## config.mk

```make
export PLATFORM = asap7
export DESIGN_NAME = serial_subtractor
export DESIGN_NICKNAME = d
export VERILOG_FILES = /design/src/rtl/serial_subtractor.sv
export SDC_FILE = /design/constraint.sdc
export NUM_CORES = 1
export LEC_CHECK = 0
export BUFFER_PORTS_ARGS = -buffer_cell BUFx4_ASAP7_75t_R
export CAP_MARGIN = 20
export CORE_UTILIZATION = 53
export CORNER = BC
export CTS_CLUSTER_SIZE = 24
export DETAILED_ROUTE_END_ITERATION = 10
export PLACE_DENSITY = 0.76
export SLEW_MARGIN = 20
export SYNTH_ARGS = -nofsm -noshare
export SYNTH_HDL_FRONTEND = slang
export SYNTH_SLANG_ARGS = --single-unit
```

## constraint.sdc

```tcl
# times in ps, capacitances in fF
create_clock -name clk -period 220 [get_ports clk]
set_input_delay 33 -clock clk [delete_from_list [all_inputs] [get_ports clk]]
set_output_delay 33 -clock clk [all_outputs]
set_load 1 [all_outputs]
```

## src/rtl/serial_subtractor.sv

```systemverilog
// Bit-serial subtractor: diff = a - b, one bit per clock, LSB first.
// Ports: clk, rst (sync, active-high), start/a/b in; busy/done/diff/borrow/ovf out.
module serial_subtractor #(
    parameter int WIDTH = 8
) (
    input  logic             clk,
    input  logic             rst,
    input  logic             start,
    input  logic [WIDTH-1:0] a,
    input  logic [WIDTH-1:0] b,
    output logic             busy,
    output logic             done,
    output logic [WIDTH-1:0] diff,
    output logic             borrow,
    output logic             ovf
);

    localparam int CW = $clog2(WIDTH + 1);

    typedef enum logic [1:0] {
        IDLE  = 2'd0,
        SHIFT = 2'd1,
        DONE  = 2'd2
    } state_t;

    state_t           state_q, state_d;
    logic [WIDTH-1:0] sa_q, sb_q;
    logic [WIDTH-1:0] dsh_q, dsh_d;
    logic [CW-1:0]    cnt_q;
    logic             bff_q;
    logic             amsb_q, bmsb_q;
    logic [WIDTH-1:0] diff_q;
    logic             borrow_q, ovf_q;

    logic             bit_d, bit_bo, last;

    // Full-subtractor bit slice on the current LSBs plus the registered borrow.
    always_comb begin
        bit_d  = sa_q[0] ^ sb_q[0] ^ bff_q;
        bit_bo = (~sa_q[0] & sb_q[0]) | (~(sa_q[0] ^ sb_q[0]) & bff_q);
        last   = (cnt_q == CW'(WIDTH - 1));
        dsh_d  = {bit_d, dsh_q[WIDTH-1:1]};
    end

    always_comb begin
        state_d = state_q;
        unique case (state_q)
            IDLE:    if (start) state_d = SHIFT;
            SHIFT:   if (last) state_d = DONE;
            DONE:    state_d = IDLE;
            default: state_d = IDLE;
        endcase
    end

    always_ff @(posedge clk) begin
        if (rst) state_q <= IDLE;
        else     state_q <= state_d;
    end

    always_ff @(posedge clk) begin
        if (rst) begin
            sa_q     <= '0;
            sb_q     <= '0;
            dsh_q    <= '0;
            cnt_q    <= '0;
            bff_q    <= 1'b0;
            amsb_q   <= 1'b0;
            bmsb_q   <= 1'b0;
            diff_q   <= '0;
            borrow_q <= 1'b0;
            ovf_q    <= 1'b0;
        end else begin
            unique case (state_q)
                IDLE: begin
                    if (start) begin
                        sa_q   <= a;
                        sb_q   <= b;
                        amsb_q <= a[WIDTH-1];
                        bmsb_q <= b[WIDTH-1];
                        bff_q  <= 1'b0;
                        cnt_q  <= '0;
                    end
                end
                SHIFT: begin
                    sa_q  <= sa_q >> 1;
                    sb_q  <= sb_q >> 1;
                    dsh_q <= dsh_d;
                    bff_q <= bit_bo;
                    cnt_q <= cnt_q + CW'(1);
                    // Visible results change only here, as DONE is entered;
                    // the last serial bit is the result MSB.
                    if (last) begin
                        diff_q   <= dsh_d;
                        borrow_q <= bit_bo;
                        ovf_q    <= (amsb_q != bmsb_q) && (bit_d != amsb_q);
                    end
                end
                default: ;
            endcase
        end
    end

    assign busy   = (state_q == SHIFT);
    assign done   = (state_q == DONE);
    assign diff   = diff_q;
    assign borrow = borrow_q;
    assign ovf    = ovf_q;

endmodule

```

# After elaboration in Yosys (flattened, before gate mapping)
# Index checks and enable logic that the tools add are counted.
# word_totals
output_inout_bits,12
inputBits,19
register_bits,43
wordCells,44
# classes
reduce_logical,7
eq_ne,7
muxes,11
bitwise_logic,7
addsub,1
# ops
operator,count
8-bit one-hot mux with 2 select lines,2
8-bit two-way mux,2
4-bit one-hot mux with 2 select lines,1
2-bit AND reduction,4
4-bit by 1-bit adder with 4-bit output (second input constant),1
4-bit by 3-bit == test with 1-bit output (second input constant),1
2-bit two-way mux,2
4-bit two-way mux,1
2-bit one-hot mux with 2 select lines,1
1-bit AND,2
2-bit by 1-bit == test with 1-bit output (second input constant),1
2-bit == test (second input constant),1
2-bit zero test,1
1-bit != test,2
2-bit by 1-bit != test with 1-bit output (second input constant),1
2-bit != test (second input constant),1
1-bit inverter,2
1-bit one-hot mux with 2 select lines,1
2-bit nonzero test,1
1-bit bitwise XOR,2
1-bit logical AND,1
1-bit two-way mux,1
1-bit OR,1

# Longest topological paths before layout
# Gate-level depths: netlist of run 1.
# depth
depth_word,5
depth_mapped,6

# Worst setup path after synthesis of run 1
# Ideal clock, no wire load.
# synth_path
kind,reg-to-reg
start,reg sb_q[0]
end,"reg ovf_q, in the netlist ovf"
slack_ps,34.5
path_stages_with_launch,6
t_arrival_ps,175.4
setup_time_ps,10.1
cell_sequence,DFFHQNx1 -> INVx1 -> FAx1 -> AND2x2 -> AO221x1 -> OA211x2
# synth_between
elab_chain_len,4
# synth_rtl
item,line,rtl
from (decl),27,"logic [WIDTH-1:0] sa_q, sb_q;"
from (signal assigned),86,sb_q <= sb_q >> 1;
1-bit bitwise XOR (2 in a row),39,bit_d = sa_q[0] ^ sb_q[0] ^ bff_q;
net bit_d,35,"logic bit_d, bit_bo, last;"
1-bit != test,95,ovf_q <= (amsb_q != bmsb_q) && (bit_d != amsb_q);
1-bit logical AND,95,
to (signal assigned),95,
to (decl),33,"logic borrow_q, ovf_q;"
# The timed path passes the listed nets, and every way through them passes these cells.
# A chain may end at the register's enable or synchronous reset.

# Worst setup path in the final report of run 1
# layout_path
start,reg state_q[0]
end,out busy
# layout_between
elab_chain_len,1
# layout_rtl
item,line,rtl
from (decl),26,"state_t state_q, state_d;"
from (signal assigned),57,else state_q <= state_d;
2-bit by 1-bit == test with 1-bit output,103,assign busy = (state_q == SHIFT);
to (decl),11,"output logic busy,"
# Every way passes these cells.

==> metrics.md, run 1 <==
| Metric | Value |
|---|---|
| Clock sink total | `42` |
| Slew Viols, Final | `0` |
| GP Congestion | `0.5244` |
| Switching share of total power | `26.20%` |
| Final period util | `94.40%` |
| DIE WIDTH | `9.320 µm` |
| CP required | `187 ps` |
| Pwr dens | `16500 mW/mm²` |
| FP Rows | `26` |
| Final setup viols | `0` |
| Arrival time at the worst endpoint | `175 ps` |
| Area Overhead vs Synth | `15.86%` |
| Measured slew at the worst slew-check pin | `73.51 ps` |
| FF-to-FF End | `borrow` |
| Via Count | `1908` |
| Area leader, netlist | `DFFHQNx1` |
| Yosys reg bits | `42` |
| Syn avg cell area | `0.1235 µm²` |
| Dpl ws | `35.10 ps` |
| Combinational power share | `18.0%` |
| Worst-skew pair later-pin latency | `39 ps` |
| Die Footprint | `86.86 µm²` |
| Crit. End Element | `primary output` |
| Post-route setup TNS | `0 ps` |
| Largest net degree at the start of global routing | `37` |
| CP max FO | `12` |
| Synthesized cell area | `28.40 µm²` |
| Leakage Power | `20.55 nW` |
| Ys Warns | `1` |
| Worst setup path end | `busy` |
| Synthesized Nets | `250` |
| CTS hold repair buffers | `0` |
| Core area | `51.18 µm²` |
| Sequential Power Share | `57.8%` |
| Vias in the first global route | `1707` |
| Filler cells | `295` |
| Top post-synthesis cells by count | `DFFHQNx1, INVx1, OA211x2, NAND2x1, AO21x1` |
| Grt ovf | `0` |
| CTS Buf Count | `5` |
| Register area share after synthesis | `43.12%` |
| Setup crit start | `state_q[0]` |
| Quantity of gates resized following cts | `0` |
| Synth top area share | `43.12%` |
| First-pass GRT wire length | `723 µm` |
| Fmax | `4815 MHz` |
| CP Launch Type | `register` |
| FF/Latch Area | `12.25 µm²` |
| Max Buffers Root-to-Sink | `2` |
| Syn Inst Count | `230` |
| Die height | `9.320 µm` |
| WL final | `438 µm` |
| Clock Power Share | `24.2%` |
| Remaining DRCs | `0` |
| RSZ-0062 raised after global routing | `no` |
| H-tree levels | `2` |
| Initial DRT Pass Iterations | `3` |
| Antenna viol nets, final | `0` |
| DRT iter0 DRCs | `44` |
| Total power | `0.5428 mW` |
| Initial Util | `55.50%` |
| Fin nets | `280` |
| Synth top area cells | `DFFHQNx1, OA211x2, NAND2x1` |
| Worst-case reg-to-reg path depth | `5` |
| Clock transition at the registers of the reported paths | `25 ps` |
| Sw Pwr | `0.1422 mW` |
| Multi-input combinational cell area | `12.74 µm²` |
| Min Tclk post-route | `207.7 ps` |
| Main synth FF type | `DFFHQNx1` |
| Origin of the critical flop-to-flop path | `cnt_q[2]` |
| R2R Setup Slk | `33 ps` |
| CTS tree | `built` |
| Library cells used by synthesis | `21` |
| Int Power | `0.4006 mW` |
| GRT Total Usage | `6.331%` |
| WHS | `7.967 ps` |
| Number of diodes | `0` |
| Critical path class | `reg -> out` |
| # Max-Cap Violations | `0` |
| Share of layout cells above drive strength 1 | `35.00%` |
| PnR worst setup slack | `12.32 ps` |
| Status | `complete, no violations` |
| Post-CTS Setup Bufs | `0` |
| Drt wl/cell | `1.404 µm` |
| HPWL Detailed | `297.4 µm` |
| Clock Skew | `2.789 ps` |
| Final hold vios | `0` |
| Via-per-instance ratio | `6.115` |
| VDD IR max | `3746 µV` |
| I/O Pins | `31` |
| Slew margin rel. | `77.03%` |
| Ys async rst share | `0%` |
| Clock root cell | `BUFx2` |
| I/O Buffers | `30` |
| Min-Delay Path Class | `in -> reg` |
-- routing by layer --
| metal | global-route usage [%] | vias to the layer above | wire [µm] |
|---|---|---|---|
| M1 | - | 815 | - |
| M2 | 14.92 | 1009 | 189 |
| M3 | 11.15 | 63 | 199 |
| M4 | 2.954 | 21 | 32 |
| M5 | 2.203 | 0 | 17 |
| M6 | 0 | 0 | 0 |
| M7 | 0 | - | 0 |
-- final cells by class --
| type | instances | share of cell area (%) |
|---|---|---|
| multi-input combinational | 129 | 38.72 |
| tap | 52 | 4.608 |
| sequential | 42 | 37.22 |
| timing repair buffer | 40 | 12.32 |
| inverter | 42 | 5.583 |
| clock buffer | 7 | 1.551 |
-- sequential cells by signal, indices dropped and copies added, names as in the netlist --
signal and flops:
diff 8, bmsb_q 1, ovf 1, bff_q 1, dsh_q 7, sa_q 8, cnt_q 4, borrow 1
state_q 2, sb_q 8, amsb_q 1
-- cells by family (layout without fill, tap and decap cells) --
kind of cell / Yosys count / after routing / synth area share, %
buffers and inverters: 59 / 89 / 12.01
DFF: 42 / 42 / 43.12
adders and majority gates: 1 / 1 / 0.7187
and+or+nand+nor: 62 / 62 / 19.46
AOI/OAI and AO/OA: 66 / 66 / 24.69
-- cell usage in the layout, fill, tap and decap left out --
master	count
OA211x2	32
AND2x2	4
FAx1	1
OR4x1	1
NOR2x1	6
OR3x2	1
BUFx6f	2
OR3x1	3
INVx1	42
NAND2x1	29
AO32x1	2
NOR3x1	1
AO21x1	21
OA21x2	7
BUFx2	7
OAI21x1	2
AO221x1	1
AND3x1	17
BUFx4	30
AOI21x1	1
DFFHQNx1	42
BUFx3	8
-- power by group through the flow --
stage	sequential (mW)	combinational, mW	clock [mW]
5_1_grt	0.315	0.102	0.140
3_5_place_dp	0.325	0.0976	0
6_report	0.314	0.0975	0.131
4_1_cts	0.314	0.0978	0.132
3_3_place_gp	0.325	0.0969	0
2_1_floorplan	0.325	0.0759	0
-- worst min path at each step --
stage	start	endpoint	slack [ps]	depth (start not counted)
after floorplan	sa_q[7]	sa_q[7]	47	2
after global placement	sa_q[7]	sa_q[7]	49	2
after detailed placement	sb_q[7]	sb_q[7]	49	2
after CTS	rst	cnt_q[1]	7	2
after global routing	rst	cnt_q[1]	6	2
final	rst	cnt_q[1]	8	2
-- worst max-delay path, cell delays in order (launching register included) --
cell      delay, ps
DFFHQNx1         42
INVx1            13
NAND2x1          37
INVx1            20
BUFx4            24
-- stage by stage --
stage               instance area, µm²  std cells  utilization, %
finish                           32.91        312           64.30
global route                     32.91        312           64.30
CTS                              32.91        312           64.30
detailed placement               32.40        305           63.30
global placement                 32.40        305           63.30
floorplan                        28.40        230               -
(Power assumes the default switching activity.)
==> inputs of run 2 (changes only) <==
--- a/config.mk
+++ b/config.mk
@@ -5,13 +5,14 @@
 export SDC_FILE = /design/constraint.sdc
 export NUM_CORES = 1
 export LEC_CHECK = 0
+export ABC_AREA = 1
 export BUFFER_PORTS_ARGS = -buffer_cell BUFx4_ASAP7_75t_R
 export CAP_MARGIN = 20
 export CORE_UTILIZATION = 53
 export CORNER = BC
 export CTS_CLUSTER_SIZE = 24
 export DETAILED_ROUTE_END_ITERATION = 10
-export PLACE_DENSITY = 0.76
+export PLACE_DENSITY = 0.75
 export SLEW_MARGIN = 20
 export SYNTH_ARGS = -nofsm -noshare
 export SYNTH_HDL_FRONTEND = slang
==> run 2 against run 1 <==
  * Cell area is 8.6% higher
  * Synthesized cell count up 1.7%
  * Core utilization fell by 2.2 points
  * Highest routed layer unchanged
==> metrics.md, run 2 <==
| Metric | Value |
|---|---|
| Multi-input combinational cell area | `15.79 µm²` |
| R2R Setup Slk | `32 ps` |
| Crit. End Element | `primary output` |
| Dpl cells | `313` |
| Quantity of gates resized following cts | `0` |
| GP Congestion | `0.5072` |
| Synth top area share | `39.16%` |
| Sw Pwr | `0.1630 mW` |
| Largest net degree at the start of global routing | `31` |
| Clock transition at the registers of the reported paths | `28 ps` |
| Ys Warns | `1` |
| Measured slew at the worst slew-check pin | `94.48 ps` |
| Clock sink total | `42` |
| Min Tclk post-route | `206.9 ps` |
| Sequential Power Share | `52.9%` |
| Worst-skew pair later-pin latency | `39 ps` |
| Arrival time at the worst endpoint | `174 ps` |
| H-tree levels | `2` |
| Crit path max-delay cell type | `DFFHQNx1` |
| I/O Buffers | `30` |
| GRT Total Usage | `6.676%` |
| Synthesized cell area | `31.27 µm²` |
| Count leader, synth | `DFFHQNx1` |
| PnR worst setup slack | `13.12 ps` |
| CP required | `187 ps` |
| Final setup viols | `0` |
| Ys async rst share | `0%` |
| Die Footprint | `93.72 µm²` |
| First-pass GRT wire length | `780 µm` |
| Main synth FF type | `DFFHQNx1` |
| Main combinational cell family by area after synthesis | `compound AO/OA/AOI/OAI gates` |
| Filler cells | `317` |
| DRT iter0 DRCs | `31` |
| DIE WIDTH | `9.681 µm` |
| Core area | `57.56 µm²` |
| Placed Area | `34.93 µm²` |
| Via-per-instance ratio | `5.850` |
| Fraction of the mapped netlist area in simple logic gates | `20.33%` |
| Total power | `0.5940 mW` |
| Synth top area cells | `DFFHQNx1, NOR2x1, AOI211x1` |
| Die height | `9.681 µm` |
| Top post-synthesis cells by count | `DFFHQNx1, INVx1, NOR2x1, NAND2x1, OA21x2` |
| Syn avg cell area | `0.1336 µm²` |
| Initial DRT Pass Iterations | `2` |
| Library cells used by synthesis | `23` |
| Post-CTS Setup Bufs | `0` |
| Pwr dens | `16630 mW/mm²` |
| FP Rows | `28` |
| Final instance area | `35.72 µm²` |
| CP max FO | `14` |
| Leakage Power | `20.31 nW` |
| Slew Viols, Final | `0` |
| Area Overhead vs Synth | `14.22%` |
| Crit-path cells | `INVx3 > NOR2x2 > BUFx3 > BUFx4` |
| Hold Path Depth | `3` |
| Syn Inst Count | `234` |
| Grt ovf | `0` |
| Critical path class | `reg -> out` |
| Most frequent cells in the layout | `DFFHQNx1, INVx1, BUFx4` |
| Yosys reg bits | `42` |
| CP Launch Type | `register` |
| Xor/xnor share of the synthesized area | `0%` |
| Via Count | `1878` |
| Post-synthesis adder-cell area fraction | `0.6527%` |
| Family with the most delay on the worst path | `buffers and inverters` |
| Drt wl/cell | `1.408 µm` |
| Fin nets | `284` |
| RSZ-0062 raised after global routing | `no` |
| Antenna viol nets, final | `0` |
| Max incr delay on CP | `60 ps` |
| Clock Skew | `3.379 ps` |
| Status | `complete, no violations` |
| WL final | `452 µm` |
| Clock root cell | `BUFx2` |
| Fmax | `4834 MHz` |
| Slew margin rel. | `70.48%` |
| CTS tree | `built` |
| VDD IR max | `3709 µV` |
| Max Buffers Root-to-Sink | `2` |
| Final period util | `94.04%` |
| Number of diodes | `0` |
| Clock Power Share | `28.7%` |
| Final hold vios | `0` |
| Post-Layout Cell Count | `321` |
| Switching share of total power | `27.44%` |
| Share of layout cells above drive strength 1 | `29.81%` |
| Remaining DRCs | `0` |
| CTS Buf Count | `5` |
| Initial Util | `54.33%` |
| I/O Pins | `31` |
| Min-Delay Path Class | `in -> reg` |
| CP bufs+invs | `3` |
| HPWL Detailed | `328.1 µm` |
| Most common cell after layout, fill and taps aside | `DFFHQNx1` |
| CTS hold repair buffers | `0` |
| Register area share after synthesis | `39.16%` |
| Post-route setup TNS | `0 ps` |
| # Max-Cap Violations | `0` |
| FF/Latch Area | `12.25 µm²` |
| WP depth | `4` |
| Synthesized Nets | `254` |
| Combinational power share | `18.4%` |
| Dpl ws | `33.95 ps` |
| Vias in the first global route | `1809` |
| Compound-Gate Fraction of Synth Area | `29.51%` |
| Worst-case reg-to-reg path depth | `5` |
| Area leader, netlist | `DFFHQNx1` |
| Int Power | `0.4310 mW` |
[run 2: cell types whose count changed after synthesis, sizes merged, moves of 4 or more]
| cell | before | now |
|---|---|---|
| INV | 42 | 33 |
| AO21 | 21 | 17 |
| AOI21 | 1 | 16 |
| AOI211 | 0 | 13 |
| NAND2 | 29 | 22 |
| OA211 | 32 | 0 |
| OAI21 | 2 | 13 |
| AND3 | 17 | 2 |
| NOR2 | 6 | 36 |
| OA21 | 7 | 19 |
| OR3 | 4 | 0 |
[run 2: layout make-up]
class	instances	area share (%)
inverter	33	4.286
multi-input combinational	145	44.20
clock buffer	8	2.204
tap	56	4.571
timing repair buffer	37	10.45
sequential	42	34.29
[run 2: through the flow]
stage | hold WS, ps | utilization (%)
5_1_grt | 10.55 | 62.06
6_report | 11.71 | 62.06
3_3_place_gp | 43.20 | 60.69
3_5_place_dp | 43.45 | 60.69
2_1_floorplan | 38.97 | -
4_1_cts | 10.92 | 62.06
[run 2: worst paths after layout]
check,start,to
max,state_q[1],busy
min,b[4],sb_q[4]
max reg2reg,state_q[1],sa_q[0]
min reg2reg,diff[2],diff[2]
[run 2: per-layer routing]
metal | wire, µm | vias to the layer above | global-route usage (%)
M1 | - | 809 | -
M2 | 187 | 986 | 14.92
M3 | 210 | 61 | 12.57
M4 | 36 | 22 | 2.838
M5 | 17 | 0 | 2.349
M6 | 0 | 0 | 0
M7 | 0 | - | 0
[run 2: logic make-up after synthesis]
kind of cell | Yosys count
buf+inv | 47
simple gates | 65
flops | 42
fa+ha+maj | 1
compound gates | 79
[run 2: power by group through the flow]
stage               clock network [mW]  registers, mW  logic (mW)
finish                           0.171          0.314       0.109
global route                     0.182          0.315       0.115
CTS                              0.175          0.314       0.110
detailed placement                   0          0.325       0.110
global placement                     0          0.325       0.109
floorplan                            0          0.324      0.0961
[run 2: tightest hold or removal path: stages]
cell and delay (ps):
BUFx4 16, AOI211x1 10, NOR2x1 7
==> inputs of run 3 (changes only) <==
--- a/config.mk
+++ b/config.mk
@@ -8,6 +8,8 @@
 export ABC_AREA = 1
 export BUFFER_PORTS_ARGS = -buffer_cell BUFx4_ASAP7_75t_R
 export CAP_MARGIN = 20
+export CORE_ASPECT_RATIO = 1.2
+export CORE_MARGIN = 1.5
 export CORE_UTILIZATION = 53
 export CORNER = BC
 export CTS_CLUSTER_SIZE = 24
==> run 3 against run 2 <==
  * Sequential share of layout area shrank 0.51 points
  * Cell count grew 1.2%
  * Routed wire length is 2.2% higher
  * Critical path type unchanged
  * Highest routed layer unchanged
==> metrics.md, run 3 (synthesis gave the netlist of run 2 again) <==
| Metric | Value |
|---|---|
| WHS | `10.19 ps` |
| CP max FO | `14` |
| DRT M2 WL | `178 µm` |
| WL final | `462 µm` |
| Max incr delay on CP | `61 ps` |
| Family with the most delay on the worst path | `buffers and inverters` |
| Most common cell after layout, fill and taps aside | `DFFHQNx1` |
| Share of layout cells above drive strength 1 | `29.81%` |
| I/O Buffers | `30` |
| Clock Skew | `4.435 ps` |
| Crit-path cells | `INVx3 > NOR2x2 > BUFx3 > BUFx4` |
| Measured slew at the worst slew-check pin | `100.2 ps` |
| Clock sink total | `42` |
| GP Congestion | `0.5238` |
| Antenna viol nets, final | `0` |
| Crit path max-delay cell type | `DFFHQNx1` |
| Placed Area | `35.11 µm²` |
| Fmax | `4769 MHz` |
| Min-Delay Path Class | `in -> reg` |
| Hold Path Depth | `3` |
| Dpl cells | `317` |
| Worst-case reg-to-reg path depth | `5` |
| Core Util, Final | `64.26%` |
| Post-route setup TNS | `0 ps` |
| Clock root cell | `BUFx2` |
| Leakage Power | `20.80 nW` |
| Crit. End Element | `primary output` |
| Final period util | `95.32%` |
| Min Tclk post-route | `209.7 ps` |
| HPWL Detailed | `345.4 µm` |
| Max Buffers Root-to-Sink | `2` |
| VDD IR max | `4468 µV` |
| DIE WIDTH | `10.01 µm` |
| CP Launch Type | `register` |
| Die height | `11.41 µm` |
| Core area | `56.42 µm²` |
| CP bufs+invs | `3` |
| WP depth | `4` |
| Filler cells | `338` |
| Via-per-instance ratio | `5.800` |
| Remaining DRCs | `0` |
| FP Rows | `30` |
| Critical path class | `reg -> out` |
| Largest net degree at the start of global routing | `31` |
| CP required | `187 ps` |
| CTS Buf Count | `5` |
| M4 wire length | `30 µm` |
| Initial Util | `55.43%` |
| Initial DRT Pass Iterations | `2` |
| GRT Total Usage | `5.217%` |
| Quantity of gates resized following cts | `0` |
| Fin nets | `284` |
| CTS hold repair buffers | `0` |
| Slew margin rel. | `68.69%` |
| Worst-skew pair later-pin latency | `41 ps` |
| Pwr dens | `18070 mW/mm²` |
| Slew Viols, Final | `0` |
| Vias in the first global route | `1871` |
| Post-Layout Cell Count | `325` |
| Final setup viols | `0` |
| DRT iter0 DRCs | `46` |
| Area Overhead vs Synth | `15.94%` |
| H-tree levels | `2` |
| Status | `complete, no violations` |
| Drt wl/cell | `1.422 µm` |
| Most frequent cells in the layout | `DFFHQNx1, INVx1, BUFx4` |
| Final instance area | `36.26 µm²` |
| Final hold vios | `0` |
| Arrival time at the worst endpoint | `177 ps` |
| Grt ovf | `0` |
| Clock transition at the registers of the reported paths | `31 ps` |
| # Max-Cap Violations | `0` |
| Via Count | `1885` |
| Routed M3 length | `234 µm` |
| First-pass GRT wire length | `794 µm` |
| Number of diodes | `0` |
| Post-CTS Setup Bufs | `0` |
| CTS tree | `built` |
| I/O Pins | `31` |
| Die Footprint | `114.3 µm²` |
| Max layer used | `M5` |
| RSZ-0062 raised after global routing | `no` |
run 3: metrics by stage:
stage	setup WS, ps	total power, mW
final	10.30	0.6552
after global placement	35.41	0.4350
after global routing	4.768	0.6709
after CTS	11.71	0.6591
after detailed placement	33.73	0.4358
after floorplan	39.09	0.4205
run 3: final cells by class:
cell class	count	area, µm²	area share (%)
tap	60	1.750	4.825
timing repair buffer	37	3.791	10.45
inverter	33	1.531	4.222
clock buffer	8	1.152	3.177
sequential	42	12.25	33.78
multi-input combinational	145	15.79	43.55
run 3: final timing paths:
check                           startpoint  endpoint  slack, ps
worst max register to register  state_q[1]   sa_q[0]         27
worst min register to register     diff[1]   diff[1]         45
worst max-delay path            state_q[1]      busy         10
worst min-delay path                  a[5]   sa_q[5]         10
run 3: metal layers:
layer	up-vias	track usage, %
M7	-	0
M6	0	0
M5	0	2.194
M4	21	1.814
M3	54	10.62
M2	1001	10.71
M1	809	-
run 3: worst register-to-register path: cells and delay by family, from the launching register on:
family | cells | stage delay [ps]
buffers and inverters | 1 | 9
flip-flops | 1 | 61
AO/OA/AOI/OAI | 1 | 36
AND/OR/NAND/NOR | 3 | 78
run 3: where the power goes:
part | switching, mW | total, mW | internal, mW
sequential | 0.00946 | 0.314 | 0.305
clock | 0.0984 | 0.231 | 0.133
combinational | 0.0609 | 0.110 | 0.0488
